`src/rtl/aes_uart_pkg.sv`:
```
// Constants and types shared by the transmit and receive halves of the AES-over-UART link.
package aes_uart_pkg;
  localparam int FRAME_BYTES = 16;
  localparam int BLOCK_W     = 8 * FRAME_BYTES;
  localparam int PAYLOAD_W   = 112;
  localparam int CRC_W       = 16;
  localparam logic [CRC_W-1:0] CRC_POLY = 16'h8005;
  localparam logic [CRC_W-1:0] CRC_INIT = 16'h0000;

  typedef enum logic [2:0] {IDLE, COLLECT, LATCH, CRC_RUN, DONE} rx_state_e;

  // One MSB-first CRC step in the direct (non-augmented) form.
  function automatic logic [CRC_W-1:0] crc16_next(input logic [CRC_W-1:0] crc,
                                                  input logic             bit_in,
                                                  input logic [CRC_W-1:0] poly);
    return {crc[CRC_W-2:0], 1'b0} ^ ((crc[CRC_W-1] ^ bit_in) ? poly : '0);
  endfunction
endpackage

```
`src/rtl/aes_uart_rx_frame_if.sv`:
```
// Byte input, decipher loop-back and frame result bundle of the receive frame controller.
interface aes_uart_rx_frame_if;
  import aes_uart_pkg::*;

  logic [7:0]           rx_byte;
  logic                 rx_valid;
  logic [BLOCK_W-1:0]   cipher_block;
  logic [BLOCK_W-1:0]   plain_in;
  logic [PAYLOAD_W-1:0] data_out;
  logic [CRC_W-1:0]     crc_rx;
  logic                 frame_valid;
  logic                 crc_ok;
  logic                 ack;
  logic                 frame_err;
  logic                 overrun;
  logic                 busy;

  modport master (
    output rx_byte, rx_valid, plain_in, ack,
    input  cipher_block, data_out, crc_rx, frame_valid, crc_ok, frame_err, overrun, busy
  );

  modport slave (
    input  rx_byte, rx_valid, plain_in, ack,
    output cipher_block, data_out, crc_rx, frame_valid, crc_ok, frame_err, overrun, busy
  );
endinterface

```
`src/rtl/crc16_serial.sv`:
```
// Bit-serial CRC16 engine, one message bit per enabled cycle, MSB first.
module crc16_serial
  import aes_uart_pkg::*;
#(
  parameter logic [CRC_W-1:0] POLY = aes_uart_pkg::CRC_POLY,
  parameter logic [CRC_W-1:0] INIT = aes_uart_pkg::CRC_INIT
) (
  input  logic             clk,
  input  logic             reset,
  input  logic             init,
  input  logic             en,
  input  logic             bit_in,
  output logic [CRC_W-1:0] crc
);
  logic [CRC_W-1:0] crc_q, crc_d;

  always_comb begin
    crc_d = crc_q;
    if (init) begin
      crc_d = INIT;
    end else if (en) begin
      crc_d = crc16_next(crc_q, bit_in, POLY);
    end
  end

  always_ff @(posedge clk) begin
    if (!reset) begin
      crc_q <= '0;
    end else begin
      crc_q <= crc_d;
    end
  end

  assign crc = crc_q;
endmodule

```
`src/rtl/aes_uart_rx_frame.sv`:
```
// Receive frame controller: assembles a cipher block from UART bytes, latches the deciphered
// text, re-checks its CRC bit-serially and holds payload and status until acknowledged.
module aes_uart_rx_frame
  import aes_uart_pkg::BLOCK_W, aes_uart_pkg::PAYLOAD_W, aes_uart_pkg::CRC_W,
         aes_uart_pkg::FRAME_BYTES, aes_uart_pkg::rx_state_e, aes_uart_pkg::IDLE,
         aes_uart_pkg::COLLECT, aes_uart_pkg::LATCH, aes_uart_pkg::CRC_RUN, aes_uart_pkg::DONE;
#(
  parameter int               BYTES    = FRAME_BYTES,
  parameter logic [CRC_W-1:0] CRC_POLY = aes_uart_pkg::CRC_POLY,
  parameter logic [CRC_W-1:0] CRC_INIT = aes_uart_pkg::CRC_INIT,
  parameter int               TIMEOUT  = 100000
) (
  input logic                clk,
  input logic                reset,
  aes_uart_rx_frame_if.slave bus
);
  localparam int CNT_W = $clog2(BYTES + 1);
  localparam int TMR_W = $clog2(TIMEOUT + 1);
  localparam int IDX_W = $clog2(BLOCK_W);

  rx_state_e            state_q, state_d;
  logic [BLOCK_W-1:0]   cipher_q, cipher_d;
  logic [BLOCK_W-1:0]   plain_q, plain_d;
  logic [CNT_W-1:0]     count_q, count_d;
  logic [TMR_W-1:0]     timer_q, timer_d;
  logic [IDX_W-1:0]     bit_idx_q, bit_idx_d;
  logic [PAYLOAD_W-1:0] data_out_q, data_out_d;
  logic [CRC_W-1:0]     crc_rx_q, crc_rx_d;
  logic                 frame_err_q, frame_err_d;
  logic                 overrun_q, overrun_d;
  logic                 crc_init, crc_en, crc_bit;
  logic [CRC_W-1:0]     crc_value;

  // Payload bits sit above the CRC field, walked from plain[127] down to plain[16].
  assign crc_bit = plain_q[IDX_W'(CRC_W) + bit_idx_q];

  crc16_serial #(
    .POLY (CRC_POLY),
    .INIT (CRC_INIT)
  ) u_crc (
    .clk    (clk),
    .reset  (reset),
    .init   (crc_init),
    .en     (crc_en),
    .bit_in (crc_bit),
    .crc    (crc_value)
  );

  always_comb begin
    state_d     = state_q;
    cipher_d    = cipher_q;
    plain_d     = plain_q;
    count_d     = count_q;
    timer_d     = timer_q;
    bit_idx_d   = bit_idx_q;
    data_out_d  = data_out_q;
    crc_rx_d    = crc_rx_q;
    frame_err_d = 1'b0;
    overrun_d   = overrun_q;
    crc_init    = 1'b0;
    crc_en      = 1'b0;

    case (state_q)
      IDLE: begin
        if (bus.rx_valid) begin
          cipher_d = {cipher_q[BLOCK_W-9:0], bus.rx_byte};
          count_d  = CNT_W'(1);
          timer_d  = '0;
          state_d  = COLLECT;
        end
      end
      COLLECT: begin
        // A full block leaves COLLECT one cycle later; a byte in that cycle has nowhere to go.
        if (count_q == CNT_W'(BYTES)) begin
          state_d = LATCH;
          if (bus.rx_valid) overrun_d = 1'b1;
        end else if (bus.rx_valid) begin
          cipher_d = {cipher_q[BLOCK_W-9:0], bus.rx_byte};
          count_d  = count_q + CNT_W'(1);
          timer_d  = '0;
        end else if (timer_q == TMR_W'(TIMEOUT - 1)) begin
          cipher_d    = '0;
          count_d     = '0;
          timer_d     = '0;
          frame_err_d = 1'b1;
          state_d     = IDLE;
        end else begin
          timer_d = timer_q + TMR_W'(1);
        end
      end
      LATCH: begin
        plain_d   = bus.plain_in;
        crc_init  = 1'b1;
        bit_idx_d = IDX_W'(PAYLOAD_W - 1);
        state_d   = CRC_RUN;
        if (bus.rx_valid) overrun_d = 1'b1;
      end
      CRC_RUN: begin
        crc_en = 1'b1;
        if (bus.rx_valid) overrun_d = 1'b1;
        if (bit_idx_q == '0) begin
          data_out_d = plain_q[BLOCK_W-1 -: PAYLOAD_W];
          crc_rx_d   = plain_q[CRC_W-1:0];
          state_d    = DONE;
        end else begin
          bit_idx_d = bit_idx_q - IDX_W'(1);
        end
      end
      DONE: begin
        if (bus.rx_valid) overrun_d = 1'b1;
        if (bus.ack) begin
          count_d = '0;
          state_d = IDLE;
        end
      end
      default: state_d = IDLE;
    endcase
  end

  always_ff @(posedge clk) begin
    if (!reset) begin
      state_q     <= IDLE;
      cipher_q    <= '0;
      plain_q     <= '0;
      count_q     <= '0;
      timer_q     <= '0;
      bit_idx_q   <= '0;
      data_out_q  <= '0;
      crc_rx_q    <= '0;
      frame_err_q <= 1'b0;
      overrun_q   <= 1'b0;
    end else begin
      state_q     <= state_d;
      cipher_q    <= cipher_d;
      plain_q     <= plain_d;
      count_q     <= count_d;
      timer_q     <= timer_d;
      bit_idx_q   <= bit_idx_d;
      data_out_q  <= data_out_d;
      crc_rx_q    <= crc_rx_d;
      frame_err_q <= frame_err_d;
      overrun_q   <= overrun_d;
    end
  end

  assign bus.cipher_block = cipher_q;
  assign bus.data_out     = data_out_q;
  assign bus.crc_rx       = crc_rx_q;
  assign bus.frame_valid  = (state_q == DONE);
  assign bus.crc_ok       = (state_q == DONE) && (crc_value == plain_q[CRC_W-1:0]);
  assign bus.frame_err    = frame_err_q;
  assign bus.overrun      = overrun_q;
  assign bus.busy         = (state_q == LATCH) || (state_q == CRC_RUN) || (state_q == DONE);
endmodule

```
`src/flat_wrapper.sv`:
```
// flat-port wrapper written by rule: the top's interface ports become plain ports
module aes_uart_rx_frame_flat import aes_uart_pkg::BLOCK_W, aes_uart_pkg::PAYLOAD_W, aes_uart_pkg::CRC_W,
         aes_uart_pkg::FRAME_BYTES, aes_uart_pkg::rx_state_e, aes_uart_pkg::IDLE,
         aes_uart_pkg::COLLECT, aes_uart_pkg::LATCH, aes_uart_pkg::CRC_RUN, aes_uart_pkg::DONE;
#(
  parameter int               BYTES    = FRAME_BYTES,
  parameter logic [CRC_W-1:0] CRC_POLY = aes_uart_pkg::CRC_POLY,
  parameter logic [CRC_W-1:0] CRC_INIT = aes_uart_pkg::CRC_INIT,
  parameter int               TIMEOUT  = 100000
)
  (clk, reset, bus_rx_byte, bus_rx_valid, bus_plain_in, bus_ack, bus_cipher_block, bus_data_out, bus_crc_rx, bus_frame_valid, bus_crc_ok, bus_frame_err, bus_overrun, bus_busy);
  aes_uart_rx_frame_if bus_i ();
  input logic clk;
  input logic reset;
  input wire logic [$bits(bus_i.rx_byte)-1:0] bus_rx_byte;
  input wire logic [$bits(bus_i.rx_valid)-1:0] bus_rx_valid;
  input wire logic [$bits(bus_i.plain_in)-1:0] bus_plain_in;
  input wire logic [$bits(bus_i.ack)-1:0] bus_ack;
  output wire logic [$bits(bus_i.cipher_block)-1:0] bus_cipher_block;
  output wire logic [$bits(bus_i.data_out)-1:0] bus_data_out;
  output wire logic [$bits(bus_i.crc_rx)-1:0] bus_crc_rx;
  output wire logic [$bits(bus_i.frame_valid)-1:0] bus_frame_valid;
  output wire logic [$bits(bus_i.crc_ok)-1:0] bus_crc_ok;
  output wire logic [$bits(bus_i.frame_err)-1:0] bus_frame_err;
  output wire logic [$bits(bus_i.overrun)-1:0] bus_overrun;
  output wire logic [$bits(bus_i.busy)-1:0] bus_busy;
  assign bus_i.rx_byte = bus_rx_byte;
  assign bus_i.rx_valid = bus_rx_valid;
  assign bus_i.plain_in = bus_plain_in;
  assign bus_i.ack = bus_ack;
  assign bus_cipher_block = bus_i.cipher_block;
  assign bus_data_out = bus_i.data_out;
  assign bus_crc_rx = bus_i.crc_rx;
  assign bus_frame_valid = bus_i.frame_valid;
  assign bus_crc_ok = bus_i.crc_ok;
  assign bus_frame_err = bus_i.frame_err;
  assign bus_overrun = bus_i.overrun;
  assign bus_busy = bus_i.busy;
  aes_uart_rx_frame #(.BYTES(BYTES), .CRC_POLY(CRC_POLY), .CRC_INIT(CRC_INIT), .TIMEOUT(TIMEOUT)) u_core (.clk(clk), .reset(reset), .bus(bus_i));
endmodule
```
`config.mk`:
```
export PLATFORM = asap7
export DESIGN_NAME = aes_uart_rx_frame_flat
export DESIGN_NICKNAME = d
export VERILOG_FILES = /design/src/rtl/aes_uart_pkg.sv /design/src/rtl/aes_uart_rx_frame_if.sv /design/src/rtl/crc16_serial.sv /design/src/rtl/aes_uart_rx_frame.sv /design/src/flat_wrapper.sv
export SDC_FILE = /design/constraint.sdc
export NUM_CORES = 1
export LEC_CHECK = 0
export BUFFER_PORTS_ARGS = -buffer_cell BUFx2_ASAP7_75t_R
export CAP_MARGIN = 20
export CORE_MARGIN = 1
export CORE_UTILIZATION = 45
export CORNER = WC
export DETAILED_ROUTE_END_ITERATION = 8
export GPL_TIMING_DRIVEN = 0
export PLACE_DENSITY_LB_ADDON = 0.2
export SYNTH_ARGS = -nofsm -noshare
export SYNTH_HDL_FRONTEND = slang
export SYNTH_SLANG_ARGS = --single-unit
```
`constraint.sdc`:
```
# times in ps, capacitances in fF
create_clock -name clk -period 640 [get_ports clk]
set_input_delay 32 -clock clk [delete_from_list [all_inputs] [get_ports clk]]
set_output_delay 32 -clock clk [all_outputs]
set_load 2 [all_outputs]
```
`asap7_excerpts/config.mk`:
```
# Some lines of asap7/config.mk
# A value set with ?= is a default, which the design's own settings replace.
export DONT_USE_CELLS          = *x1p*_ASAP7* *xp*_ASAP7*
export DONT_USE_CELLS          += SDF* ICG*
export IO_PLACER_H             ?= M4
export IO_PLACER_V             ?= M5
export PLACE_DENSITY ?= 0.60
export MIN_ROUTING_LAYER       ?= M2
export MIN_CLK_ROUTING_LAYER   ?= M4
export MAX_ROUTING_LAYER       ?= M7
```
`asap7_excerpts/tech.lef`:
```
# Some lines of asap7/lef/asap7_tech_1x_201209.lef
LAYER M1
  TYPE ROUTING ;
  DIRECTION VERTICAL ;
  PITCH 0.036 ;
  WIDTH 0.018 ;
END M1
LAYER M2
  TYPE ROUTING ;
  DIRECTION HORIZONTAL ;
  WIDTH 0.018 ;
  PITCH 0.045 0.036 ;
END M2
LAYER M3
  TYPE ROUTING ;
  DIRECTION VERTICAL ;
  PITCH 0.036 ;
  WIDTH 0.018 ;
END M3
LAYER M4
  TYPE ROUTING ;
  DIRECTION HORIZONTAL ;
  PITCH 0.048 ;
  WIDTH 0.024 ;
END M4
LAYER M5
  TYPE ROUTING ;
  DIRECTION VERTICAL ;
  PITCH 0.048 ;
  WIDTH 0.024 ;
END M5
LAYER M6
  TYPE ROUTING ;
  DIRECTION HORIZONTAL ;
  PITCH 0.064 ;
  WIDTH 0.032 ;
END M6
LAYER M7
  TYPE ROUTING ;
  DIRECTION VERTICAL ;
  PITCH 0.064 ;
  WIDTH 0.032 ;
  TYPE ROUTING ;
  DIRECTION VERTICAL ;
END M7
# Some lines of asap7/lef/asap7sc7p5t_28_R_1x_220121a.lef
SITE asap7sc7p5t
  CLASS CORE ;
  SIZE 0.054 BY 0.270 ;
END asap7sc7p5t
```
`asap7_excerpts/setRC.tcl`:
```
# Some lines of asap7/setRC.tcl
# kohm/um and fF/um, for estimates until the routed wires are extracted.
set_layer_rc -layer M2 -resistance 4.62311E-02 -capacitance 1.84542E-01
set_layer_rc -layer M3 -resistance 3.63251E-02 -capacitance 1.53955E-01
set_layer_rc -layer M4 -resistance 2.03083E-02 -capacitance 1.89434E-01
set_layer_rc -layer M5 -resistance 1.93005E-02 -capacitance 1.71593E-01
set_layer_rc -layer M6 -resistance 1.18619E-02 -capacitance 1.76146E-01
set_layer_rc -layer M7 -resistance 1.25311E-02 -capacitance 1.47030E-01
set_wire_rc -signal -resistance 3.23151E-02 -capacitance 1.73323E-01
set_wire_rc -clock -resistance 5.13971E-02 -capacitance 1.44549E-01
```
`asap7_excerpts/cells.lib`:
```
/* Excerpt of the cell library that the flow read, with its values unchanged. It holds, for a
   selection of cell families, the type with the most total area after synthesis (run 1). Some cells
   of the worst setup path after synthesis (run 1) are included. Delay tables are given for some
   arcs of that path. Further tables are examples, with their first few index points only. All files
   have the units and conditions of the first. Other cells, attributes and tables are omitted. */
/* asap7/lib/NLDM/asap7sc7p5t_INVBUF_RVT_SS_nldm_220122.lib.gz */
library (asap7sc7p5t_INVBUF_RVT_SS_nldm_211120) {
  delay_model : table_lookup;
  capacitive_load_unit (1,ff);
  leakage_power_unit : "1pW";
  time_unit : "1ps";
  voltage_unit : "1V";
  input_threshold_pct_fall : 50;
  input_threshold_pct_rise : 50;
  nom_temperature : 100;
  nom_voltage : 0.63;
  output_threshold_pct_fall : 50;
  output_threshold_pct_rise : 50;
  slew_lower_threshold_pct_fall : 10;
  slew_lower_threshold_pct_rise : 10;
  slew_upper_threshold_pct_fall : 90;
  slew_upper_threshold_pct_rise : 90;
  operating_conditions (PVT_0P63V_100C) {
    process : 1;
    temperature : 100;
    voltage : 0.63;
  }
  cell (BUFx2_ASAP7_75t_R) {
    area : 0.0729;
    leakage_power () {
      value : 1885.9;
    }
    pin (Y) {
      direction : output;
      function : "A";
    }
    pin (A) {
      direction : input;
      capacitance : 0.5065;
      rise_capacitance : 0.5065;
      fall_capacitance : 0.506375;
    }
  }
  cell (INVx1_ASAP7_75t_R) {
    area : 0.04374;
    leakage_power () {
      value : 707.158;
    }
    pin (Y) {
      direction : output;
      function : "!A";
    }
    pin (A) {
      direction : input;
      capacitance : 0.578766;
      rise_capacitance : 0.578766;
      fall_capacitance : 0.578112;
    }
  }
}
/* asap7/lib/NLDM/asap7sc7p5t_OA_RVT_SS_nldm_211120.lib.gz */
library (asap7sc7p5t_OA_RVT_SS_nldm_211120) {
  power_lut_template (power_template_7x7_x1) {
    variable_1 : input_transition_time;
    variable_2 : total_output_net_capacitance;
  }
  cell (OA211x2_ASAP7_75t_R) {
    area : 0.11664;
    leakage_power () {
      value : 2244.72;
    }
    pin (Y) {
      direction : output;
      function : "(A1 * B * C) + (A2 * B * C)";
      internal_power () {
        related_pin : "C";
        when : "(!A1 * A2 * B)";
        rise_power (power_template_7x7_x1) {
          index_1 ("5, 10, 20");
          index_2 ("1.44, 2.88, 5.76");
          values ( \
            "0.144204, 0.147983, 0.153356", \
            "0.143526, 0.147316, 0.152739", \
            "0.142332, 0.146423, 0.15177" \
          );
        }
      }
    }
    pin (A1) {
      direction : input;
      capacitance : 0.452518;
      rise_capacitance : 0.450054;
      fall_capacitance : 0.452518;
    }
    pin (A2) {
      direction : input;
      capacitance : 0.481403;
      rise_capacitance : 0.481403;
      fall_capacitance : 0.480953;
    }
    pin (B) {
      direction : input;
      capacitance : 0.364942;
      rise_capacitance : 0.364942;
      fall_capacitance : 0.359935;
    }
    pin (C) {
      direction : input;
      capacitance : 0.375156;
      rise_capacitance : 0.375156;
      fall_capacitance : 0.368269;
    }
  }
}
/* asap7/lib/NLDM/asap7sc7p5t_SEQ_RVT_SS_nldm_220123.lib */
library (asap7sc7p5t_SEQ_RVT_SS_nldm_220123) {
  lu_table_template (delay_template_7x7) {
    variable_1 : input_net_transition;
    variable_2 : total_output_net_capacitance;
  }
  power_lut_template (passive_power_template_7x1) {
    variable_1 : input_transition_time;
  }
  cell (DFFHQNx1_ASAP7_75t_R) {
    area : 0.2916;
    leakage_power () {
      value : 3148.24;
    }
    pin (QN) {
      direction : output;
      function : "IQN";
      timing () {
        related_pin : "CLK";
        timing_sense : non_unate;
        timing_type : rising_edge;
        cell_fall (delay_template_7x7) {
          index_1 ("5, 10, 20, 40, 80, 160, 320");
          index_2 ("0.72, 1.44, 2.88, 5.76, 11.52, 23.04, 46.08");
          values ( \
            "68.9433, 77.2515, 90.3294, 109.369, 140.568, 197.644, 309.42", \
            "70.7562, 79.0601, 92.1511, 111.196, 142.39, 199.458, 311.233", \
            "74.375, 82.6789, 95.7604, 114.813, 145.952, 203.077, 314.854", \
            "81.2066, 89.5065, 102.591, 121.647, 152.842, 209.916, 321.694", \
            "91.8459, 100.137, 113.216, 132.27, 163.476, 220.554, 332.333", \
            "106.723, 115.02, 128.135, 147.19, 178.431, 235.508, 347.295", \
            "127.73, 135.986, 149.019, 168.13, 199.333, 256.593, 368.331" \
          );
        }
      }
    }
    pin (CLK) {
      direction : input;
      capacitance : 0.446638;
      rise_capacitance : 0.446567;
      fall_capacitance : 0.446638;
      internal_power () {
        when : "(!D * !QN)";
        fall_power (passive_power_template_7x1) {
          index_1 ("5, 10");
          values ( \
            "0.451302, 0.449199" \
          );
        }
      }
    }
    pin (D) {
      direction : input;
      capacitance : 0.524726;
      rise_capacitance : 0.524726;
      fall_capacitance : 0.518657;
    }
    ff (IQN,IQNN) {
      clocked_on : "CLK";
      next_state : "!D";
    }
  }
}
/* asap7/lib/NLDM/asap7sc7p5t_SIMPLE_RVT_SS_nldm_211120.lib.gz */
library (asap7sc7p5t_SIMPLE_RVT_SS_nldm_211120) {
  lu_table_template (delay_template_7x7_x1) {
    variable_1 : input_net_transition;
    variable_2 : total_output_net_capacitance;
  }
  cell (NAND2x1_ASAP7_75t_R) {
    area : 0.08748;
    leakage_power () {
      value : 1019.9;
    }
    pin (Y) {
      direction : output;
      function : "(!A) + (!B)";
    }
    pin (A) {
      direction : input;
      capacitance : 0.924899;
      rise_capacitance : 0.924899;
      fall_capacitance : 0.89242;
    }
    pin (B) {
      direction : input;
      capacitance : 0.924444;
      rise_capacitance : 0.924352;
      fall_capacitance : 0.924444;
    }
  }
  cell (OR5x1_ASAP7_75t_R) {
    area : 0.11664;
    pin (Y) {
      direction : output;
      function : "(A) + (B) + (C) + (D) + (E)";
      timing () {
        related_pin : "D";
        timing_sense : positive_unate;
        timing_type : combinational;
        cell_fall (delay_template_7x7_x1) {
          index_1 ("5, 10, 20, 40, 80, 160, 320");
          index_2 ("0.72, 1.44, 2.88, 5.76, 11.52, 23.04, 46.08");
          values ( \
            "69.546, 76.6316, 87.8139, 105.88, 136.812, 193.92, 305.612", \
            "70.6704, 77.7571, 88.9359, 107.023, 137.926, 195.044, 306.767", \
            "72.6214, 79.7066, 90.896, 108.955, 139.894, 196.992, 308.696", \
            "75.9131, 82.9926, 94.1743, 112.245, 143.154, 200.287, 311.997", \
            "81.584, 88.6694, 99.8168, 117.873, 148.839, 205.947, 317.661", \
            "89.0666, 96.4455, 108.16, 126.682, 158.154, 215.469, 327.197", \
            "99.0578, 106.962, 119.133, 138.457, 170.528, 228.652, 341.015" \
          );
        }
      }
    }
    pin (A) {
      direction : input;
      capacitance : 0.483058;
      rise_capacitance : 0.483058;
      fall_capacitance : 0.480976;
    }
    pin (B) {
      direction : input;
      capacitance : 0.434739;
      rise_capacitance : 0.428503;
      fall_capacitance : 0.434739;
    }
    pin (C) {
      direction : input;
      capacitance : 0.433194;
      rise_capacitance : 0.425076;
      fall_capacitance : 0.433194;
    }
    pin (D) {
      direction : input;
      capacitance : 0.434474;
      rise_capacitance : 0.424912;
      fall_capacitance : 0.434474;
    }
    pin (E) {
      direction : input;
      capacitance : 0.47167;
      rise_capacitance : 0.461119;
      fall_capacitance : 0.47167;
    }
  }
}
```
# The excerpt's cells in the synthesized netlist (run 1)
[synth_cells_by_type] lib_cell="DFFHQNx1" count=434 area_um2=126.554
[synth_cells_by_type] lib_cell="OA211x2" count=275 area_um2=32.076
[synth_cells_by_type] lib_cell="BUFx2" count=399 area_um2=29.087
[synth_cells_by_type] lib_cell="NAND2x1" count=287 area_um2=25.107
[synth_cells_by_type] lib_cell="INVx1" count=318 area_um2=13.909
[synth_cells_by_type] lib_cell="OR5x1" count=2 area_um2=0.233
[synth_cells_by_type] lib_cell="other types (26)" count=512 area_um2=57.299
[synth_cells_by_type] lib_cell="total" count=2227 area_um2=284.266

# Cell delays on the worst setup path before layout (run 1)
# OpenSTA, ideal clock, no wires.
[synth_path_start] kind="register to register" launch_clk_at_ps=0.0
[synth_arcs] lib_cell="DFFHQNx1" pins="CLK to QN" edges="rise to fall" input_transition_ps=0.0 fanout=4 load_fF=2.45 cell_delay_ps=84.6 out_arrival_ps=84.6
[synth_arcs] lib_cell="OR5x1" pins="D to Y" edges="fall to fall" input_transition_ps=50.5 fanout=3 load_fF=2.00 cell_delay_ps=88.9 out_arrival_ps=173.4
[synth_arcs] lib_cell="OR4x1" pins="D to Y" edges="fall to fall" input_transition_ps=40.2 fanout=3 load_fF=2.04 cell_delay_ps=73.5 out_arrival_ps=246.9
[synth_arcs] lib_cell="OR3x1" pins="C to Y" edges="fall to fall" input_transition_ps=36.7 fanout=4 load_fF=2.14 cell_delay_ps=59.3 out_arrival_ps=306.2
[synth_arcs] lib_cell="OR4x1" pins="D to Y" edges="fall to fall" input_transition_ps=33.7 fanout=3 load_fF=1.52 cell_delay_ps=68.8 out_arrival_ps=375.0
[synth_arcs] lib_cell="OR2x2" pins="B to Y" edges="fall to fall" input_transition_ps=31.4 fanout=3 load_fF=1.53 cell_delay_ps=42.7 out_arrival_ps=417.7
[synth_arcs] lib_cell="OR3x1" pins="C to Y" edges="fall to fall" input_transition_ps=18.3 fanout=2 load_fF=1.73 cell_delay_ps=53.3 out_arrival_ps=470.9
[synth_arcs] lib_cell="NOR2x1" pins="B to Y" edges="fall to rise" input_transition_ps=29.1 fanout=1 load_fF=0.86 cell_delay_ps=19.4 out_arrival_ps=490.3
[synth_arcs] lib_cell="XNOR2x2" pins="B to Y" edges="rise to fall" input_transition_ps=25.5 fanout=1 load_fF=0.95 cell_delay_ps=55.6 out_arrival_ps=545.9
[synth_arcs] lib_cell="NOR2x1" pins="B to Y" edges="fall to rise" input_transition_ps=16.5 fanout=1 load_fF=0.52 cell_delay_ps=14.2 out_arrival_ps=560.1
[synth_capture] arrival_ps=560.1 required_ps=610.0 slack_ps=49.9

==> results of run 1 <==
[per-layer routing]
| metal | vias up | part of all wire, % | wire [um] | track usage (%) |
|---|---|---|---|---|
| M7 | - | 0 | 0 | 0 |
| M6 | 0 | 0 | 0 | 0 |
| M5 | 0 | 2.8 | 206 | 2.022 |
| M4 | 247 | 10 | 765 | 3.284 |
| M3 | 1290 | 48 | 3573 | 24.43 |
| M2 | 11920 | 38 | 2828 | 27.38 |
| M1 | 8558 | - | - | - |
[area by class of cell]
class | count | area share (%)
Sequential cell | 434 | 35.84
Clock inverter | 6 | 0.1445
Timing Repair Buffer | 696 | 14.37
Buffer | 416 | 8.850
Tap cell | 184 | 1.520
Inverter | 319 | 3.956
Multi-Input combinational cell | 1058 | 32.05
Clock buffer | 41 | 3.266
[worst register-to-register path, stage delays in order (launching register included)]
cell      delay (ps)
DFFHQNx1          74
BUFx3             41
BUFx3             49
AND3x2            60
AND3x1            51
AND2x2            48
AND3x1            41
BUFx3             34
BUFx5             55
BUFx6f            60
NAND2x1           19
OA211x2           54
BUFx2             30
[cell usage in the layout (no fill, tap or decap), types with 2 or more instances in the layout]
cell      count
AND2x2       79
AND3x1       21
AND4x1       10
AND5x1        5
AO21x1       83
AO221x1      14
AO222x2       8
AO22x1        9
AO32x1        2
AOI21x1      10
BUFx10        5
BUFx16f      24
BUFx2      1094
BUFx24        4
BUFx3         7
BUFx4f        5
BUFx6f       10
BUFx8         3
DFFHQNx1    434
INVx1       318
INVx3         4
NAND2x1     287
NOR2x1       30
OA211x2     275
OA21x2       24
OAI21x1       5
OAI22x1     129
OR2x2         6
OR3x1        20
OR4x1        15
OR5x1         2
XNOR2x2      16
XOR2x2        3
[report_power, final]
| part | switching, mW | internal, mW | total [mW] |
|---|---|---|---|
| clock network | 0.226 | 0.303 | 0.529 |
| logic | 0.0444 | 0.0400 | 0.0885 |
| registers | 0.00301 | 0.637 | 0.641 |
| total | 0.273 | 0.980 | 1.26 |
[stage by stage]
step	util [%]	hold WS, ps	setup WS, ps
6_report	56.73	14.71	15.25
2_1_floorplan	-	37.65	49.94
5_1_grt	56.73	8.294	1.669
3_3_place_gp	51.22	66.03	19.16
3_5_place_dp	51.22	65.70	15.41
4_1_cts	56.62	7.287	5.232
[final timing paths]
kind                                                                  to  slack, ps                                      from  cells past startpoint
worst min-delay path                     u_core.bus.frame_err$_SDFF_PP0_         15                              bus_rx_valid                      5
worst max-delay path                u_core.bus.data_out[85]$_SDFFE_PN0P_         15          u_core.bit_idx_q[0]$_SDFFE_PN0P_                     12
worst max register to register      u_core.bus.data_out[85]$_SDFFE_PN0P_         15          u_core.bit_idx_q[0]$_SDFFE_PN0P_                     12
worst min register to register  u_core.bus.cipher_block[84]$_SDFFE_PN0P_         75  u_core.bus.cipher_block[76]$_SDFFE_PN0P_                      1
[registers in the layout, summed over array words and instances (netlist names)]
register,count
u_core.bus.cipher_block,128
u_core.timer_q,17
u_core.plain_q,128
u_core.bus.frame_err,1
u_core.count_q,5
u_core.bus.overrun,1
u_core.u_crc.crc,16
u_core.bit_idx_q,7
u_core.state_q,3
u_core.bus.crc_rx,16
u_core.bus.data_out,112
[logic make-up (layout without fill, tap and decap cells)]
| family | after synthesis | count (layout) |
|---|---|---|
| simple gates | 478 | 478 |
| xor+xnor | 19 | 19 |
| compound gates | 561 | 561 |
| flops | 434 | 434 |
| buf+inv | 735 | 1478 |
[repair_timing]
action / in CTS / in global routing
endpoints found under the hold margin: 146 / 0
gates resized for setup: 0 / 25
hold buffers: 295 / 0
setup buffers: 1 / 0
endpoints found under the setup margin: 1 / 99
pin swaps: 0 / 0
==> results.json, run 1 <==
{
  "slew_viol_final": 0,
  "insertion_delay_ps": 143,
  "routed_via_density": 6.981,
  "critPathBufInv": 6,
  "ys_seq_elements": 434,
  "synth_xor_xnor_area_share_pct": 1.072,
  "start_util_pct": 45.67,
  "fin_cells": 3154,
  "synth.top_cells.by_count": "DFFHQNx1, BUFx2, INVx1",
  "synth_adder_area_share_pct": 0,
  "clk_pin_slew_ps": 23,
  "postSynthAreaPerCell_sq_um": 0.1276,
  "cts_tree": "done",
  "wire_per_inst_um": 2.338,
  "setup_tns_ps": 0,
  "placementRows": 92,
  "syn-cell-area_sq_um": 284.3,
  "ys_seq_area_share_pct": 44.52,
  "die_h_um": 27.13,
  "drive_above_1_share_pct": 52.96,
  "fin_area_sq_um": 353.1,
  "fin_crit_ps": 624.7,
  "dpl_cell_area_sq_um": 318.8,
  "dr.pass1.iters": 4,
  "critPathMaxFanout": 10,
  "synthCells": 2227,
  "htree_num_levels": 1,
  "max_freq_mhz": 1601,
  "cts.path.max_buffers": 3,
  "drtIter0Drc": 487,
  "critical_path.startpoint_type": "register",
  "grt_pass1_wl_um": 11080,
  "peakVddDrop_mv": 2.754,
  "hold_path_class": "primary input to register",
  "clock_sinks": 434,
  "timing.final.crit_share_pct": 97.62,
  "io_buffers": 400,
  "path_common_cell": "BUFx3",
  "synthesis.nets": 2367,
  "vias": 22020,
  "synthArstFlopShare_pct": 0,
  "tightest_slew_ps": 169.3,
  "crit_type": "register to register",
  "die_w_um": 27.13,
  "register_area_sq_um": 126.6,
  "synth-simple-area-share_pct": 14.96,
  "p_leak_nw": 5447,
  "drt-total-wl_um": 7374,
  "synth_comb_area_leader": "compound AO/OA/AOI/OAI gates",
  "area_delta_synth_final_pct": 24.20,
  "synth_warnings": 1,
  "grt_pass1_vias": 20630,
  "cts_buffers": 26,
  "worstPathCellList": "BUFx3, BUFx3, AND3x2, AND3x1, AND2x2, AND3x1, BUFx3, BUFx5, BUFx6f, NAND2x1, OA211x2, BUFx2",
  "grt_start_max_net_pins": 24,
  "dp_cells": 2811,
  "cp_data_required_time_ps": 769,
  "synth_compound_gate_area_share_pct": 23.77,
  "crit_family": "buffers and inverters",
  "io_pins": 401,
  "yosys-top-cells-area": "DFFHQNx1, OA211x2, BUFx2, NAND2x1, OAI22x1",
  "dieArea_sq_um": 736.2,
  "slowest_stage": "DFFHQNx1",
  "ant_nets": 0,
  "rsz0062_at_grt": "no",
  "finalHoldViolations": 0,
  "multiInputGateArea_sq_um": 113.2,
  "max-cap-violations": 0,
  "nFillCells": 3204,
  "finalSetupViolCount": 0,
  "track_usage_pct": 11.76,
  "drc": 0,
  "crit_path_end_kind": "register",
  "maxSlewHeadroom_pct": 47.10,
  "synth_ff_type": "DFFHQNx1",
  "finClkSkew_ps": 16.71,
  "hpwl_um": 5578,
  "worstPathArrival_ps": 753,
  "antenna_cells": 0,
  "final_nets": 3091,
  "yosysTopAreaCell": "DFFHQNx1",
  "yosysTopAreaCellShare_pct": 44.52,
  "gp_congestion": 0.5906,
  "coreArea_sq_um": 622.4,
  "overflow": 0,
  "synth_cell_types": 32,
  "status": "completed",
  "p_per_area_mw_per_mm2": 3564,
  "ctsRootBufferMaster": "BUFx8",
  "slowest_delay_ps": 74,
  "yosysMostFrequentCell": "DFFHQNx1",
  "p_total_mw": 1.258
}
Power figures use the tool's default switching activity.
==> run 2, diff against run 1 <==
==> constraint.sdc (replaced) <==
# times in ps, capacitances in fF
create_clock -name clk -period 735 [get_ports clk]
set_input_delay 36.75 -clock clk [delete_from_list [all_inputs] [get_ports clk]]
set_output_delay 36.75 -clock clk [all_outputs]
set_load 2 [all_outputs]
==> run 2 against run 1 <==
Global-route usage about the same. Clock power down 13%. Worst setup slack better by 76 ps. Utilization down 0.19 points. Critical path type unchanged.
==> results.json, run 2 (synthesized netlist as in run 1, its figures left out) <==
{
  "timing.final.crit_share_pct": 87.54,
  "place_worst_setup_slack_ps": 110.4,
  "layout_commonest_cell": "BUFx2",
  "worstPathArrival_ps": 771,
  "dr.pass1.iters": 4,
  "overflow": 0,
  "tightest_slew_ps": 170.2,
  "grt_pass1_vias": 20560,
  "track_usage_pct": 11.74,
  "drtIter0Drc": 466,
  "grt_start_max_net_pins": 24,
  "nFillCells": 3204,
  "status": "completed",
  "slowest_delay_ps": 100,
  "coreArea_sq_um": 622.4,
  "hold_path_class": "primary input to register",
  "max_freq_mhz": 1554,
  "start_util_pct": 45.67,
  "hpwl_um": 5578,
  "grt_pass1_wl_um": 11050,
  "vias": 22020,
  "clock_sinks": 434,
  "crit_type": "register to register",
  "ctsResizeCount": 0,
  "max-cap-violations": 0,
  "slew_viol_final": 0,
  "final_cell_mix": "BUFx2, DFFHQNx1, INVx1",
  "p_total_mw": 1.097,
  "worst_slack_ps": 91.57,
  "grt_use_m2_pct": 27.30,
  "ant_nets": 0,
  "ctsRootBufferMaster": "BUFx8",
  "p_leak_nw": 5408,
  "clk_pin_slew_ps": 23,
  "area_delta_synth_final_pct": 23.79,
  "die_h_um": 27.13,
  "drive_above_1_share_pct": 52.82,
  "antenna_cells": 0,
  "fin_crit_ps": 643.4,
  "dieArea_sq_um": 736.2,
  "insertion_delay_ps": 143,
  "cp_data_required_time_ps": 862,
  "rsz0062_at_grt": "no",
  "die_w_um": 27.13,
  "setup_tns_ps": 0,
  "drc": 0,
  "finClkSkew_ps": 17.14,
  "gp_congestion": 0.5906,
  "top_usage_layer": "M2",
  "worstPathCellList": "OR4x1, NOR2x1, AND5x1, OR2x2, AO21x1, BUFx2, BUFx2, BUFx2, OAI22x1, BUFx2",
  "maxSlewHeadroom_pct": 46.81,
  "cts.path.max_buffers": 3,
  "peakVddDrop_mv": 2.398,
  "finalHoldViolations": 0,
  "drt-total-wl_um": 7381,
  "critical_path.startpoint_type": "register",
  "io_pins": 401,
  "finalSetupViolCount": 0,
  "placementRows": 92,
  "use_m3_pct": 24.32,
  "final_nets": 3084,
  "p_per_area_mw_per_mm2": 3118,
  "io_buffers": 400,
  "cts_tree": "done",
  "crit_path_end_kind": "register",
  "wire_per_inst_um": 2.345,
  "cts_buffers": 26,
  "critPathMaxFanout": 10,
  "grtUsagem4_pct": 3.294,
  "path_common_cell": "BUFx2",
  "slowest_stage": "DFFHQNx1",
  "htree_num_levels": 1,
  "routed_via_density": 6.998
}
-- run 2: cell types whose count changed in the layout (fill, tap and decap cells not counted), sizes merged --
cell,change
BUF,-7
-- run 2: final cells by class --
cell class	instances	area, sq um	share of cell area [%]
clock buffers	41	11.53	3.277
clock inverters	6	0.5103	0.1450
plain buffers	416	30.60	8.697
flip-flops and latches	434	126.6	35.96
well taps	184	5.365	1.525
inverters	319	13.97	3.969
repair buffers	689	50.23	14.27
multi-input cells	1058	113.1	32.15
-- run 2: per-layer routing --
layer / routed length (um) / share of wire, %
M4: 755 / 10
M7: 0 / 0
M5: 215 / 2.9
M3: 3558 / 48
M2: 2852 / 39
M6: 0 / 0
-- run 2: power by group --
part	total [mW]	leakage, nW	internal [mW]	switching (mW)
combinational	0.0775	4060	0.0348	0.0387
clock	0.461	257	0.264	0.197
sequential	0.558	1090	0.555	0.00262
total	1.10	5410	0.853	0.239
-- run 2: through the flow --
| stage | util, % | cell area, sq um | hold slack, ps | cells |
|---|---|---|---|---|
| 6_report | 56.54 | 351.9 | 5.193 | 3147 |
| 5_1_grt | 56.54 | 351.9 | 0.009340 | 3147 |
| 4_1_cts | 56.48 | 351.5 | 0.05980 | 3142 |
| 3_5_place_dp | 51.22 | 318.8 | 70.45 | 2811 |
| 3_3_place_gp | 51.22 | 318.8 | 70.78 | 2811 |
| 2_1_floorplan | - | 284.3 | 42.40 | 2227 |
-- run 2: timing repair --
item / CTS / global route
hold buffers: 284 / 5
endpoints found under the hold margin: 146 / 5
setup buffers: 0 / 0
-- run 2: final timing paths --
path | from | endpoint | slack, ps | depth (start not counted)
max | u_core.timer_q[1]$_SDFFE_PN0P_ | u_core.bus.cipher_block[6]$_SDFFE_PN0P_ | 92 | 10
max reg2reg | u_core.timer_q[1]$_SDFFE_PN0P_ | u_core.bus.cipher_block[6]$_SDFFE_PN0P_ | 92 | 10
min | bus_plain_in[1] | u_core.plain_q[1]$_SDFFE_PN0P_ | 5 | 4
min reg2reg | u_core.bus.cipher_block[76]$_SDFFE_PN0P_ | u_core.bus.cipher_block[84]$_SDFFE_PN0P_ | 77 | 1
-- run 2: critical path, delay by kind of cell, from the launching register on --
| family | cells | cell delay [ps] |
|---|---|---|
| simple gates | 4 | 249 |
| buf+inv | 4 | 207 |
| flops | 1 | 100 |
| compound gates | 2 | 68 |
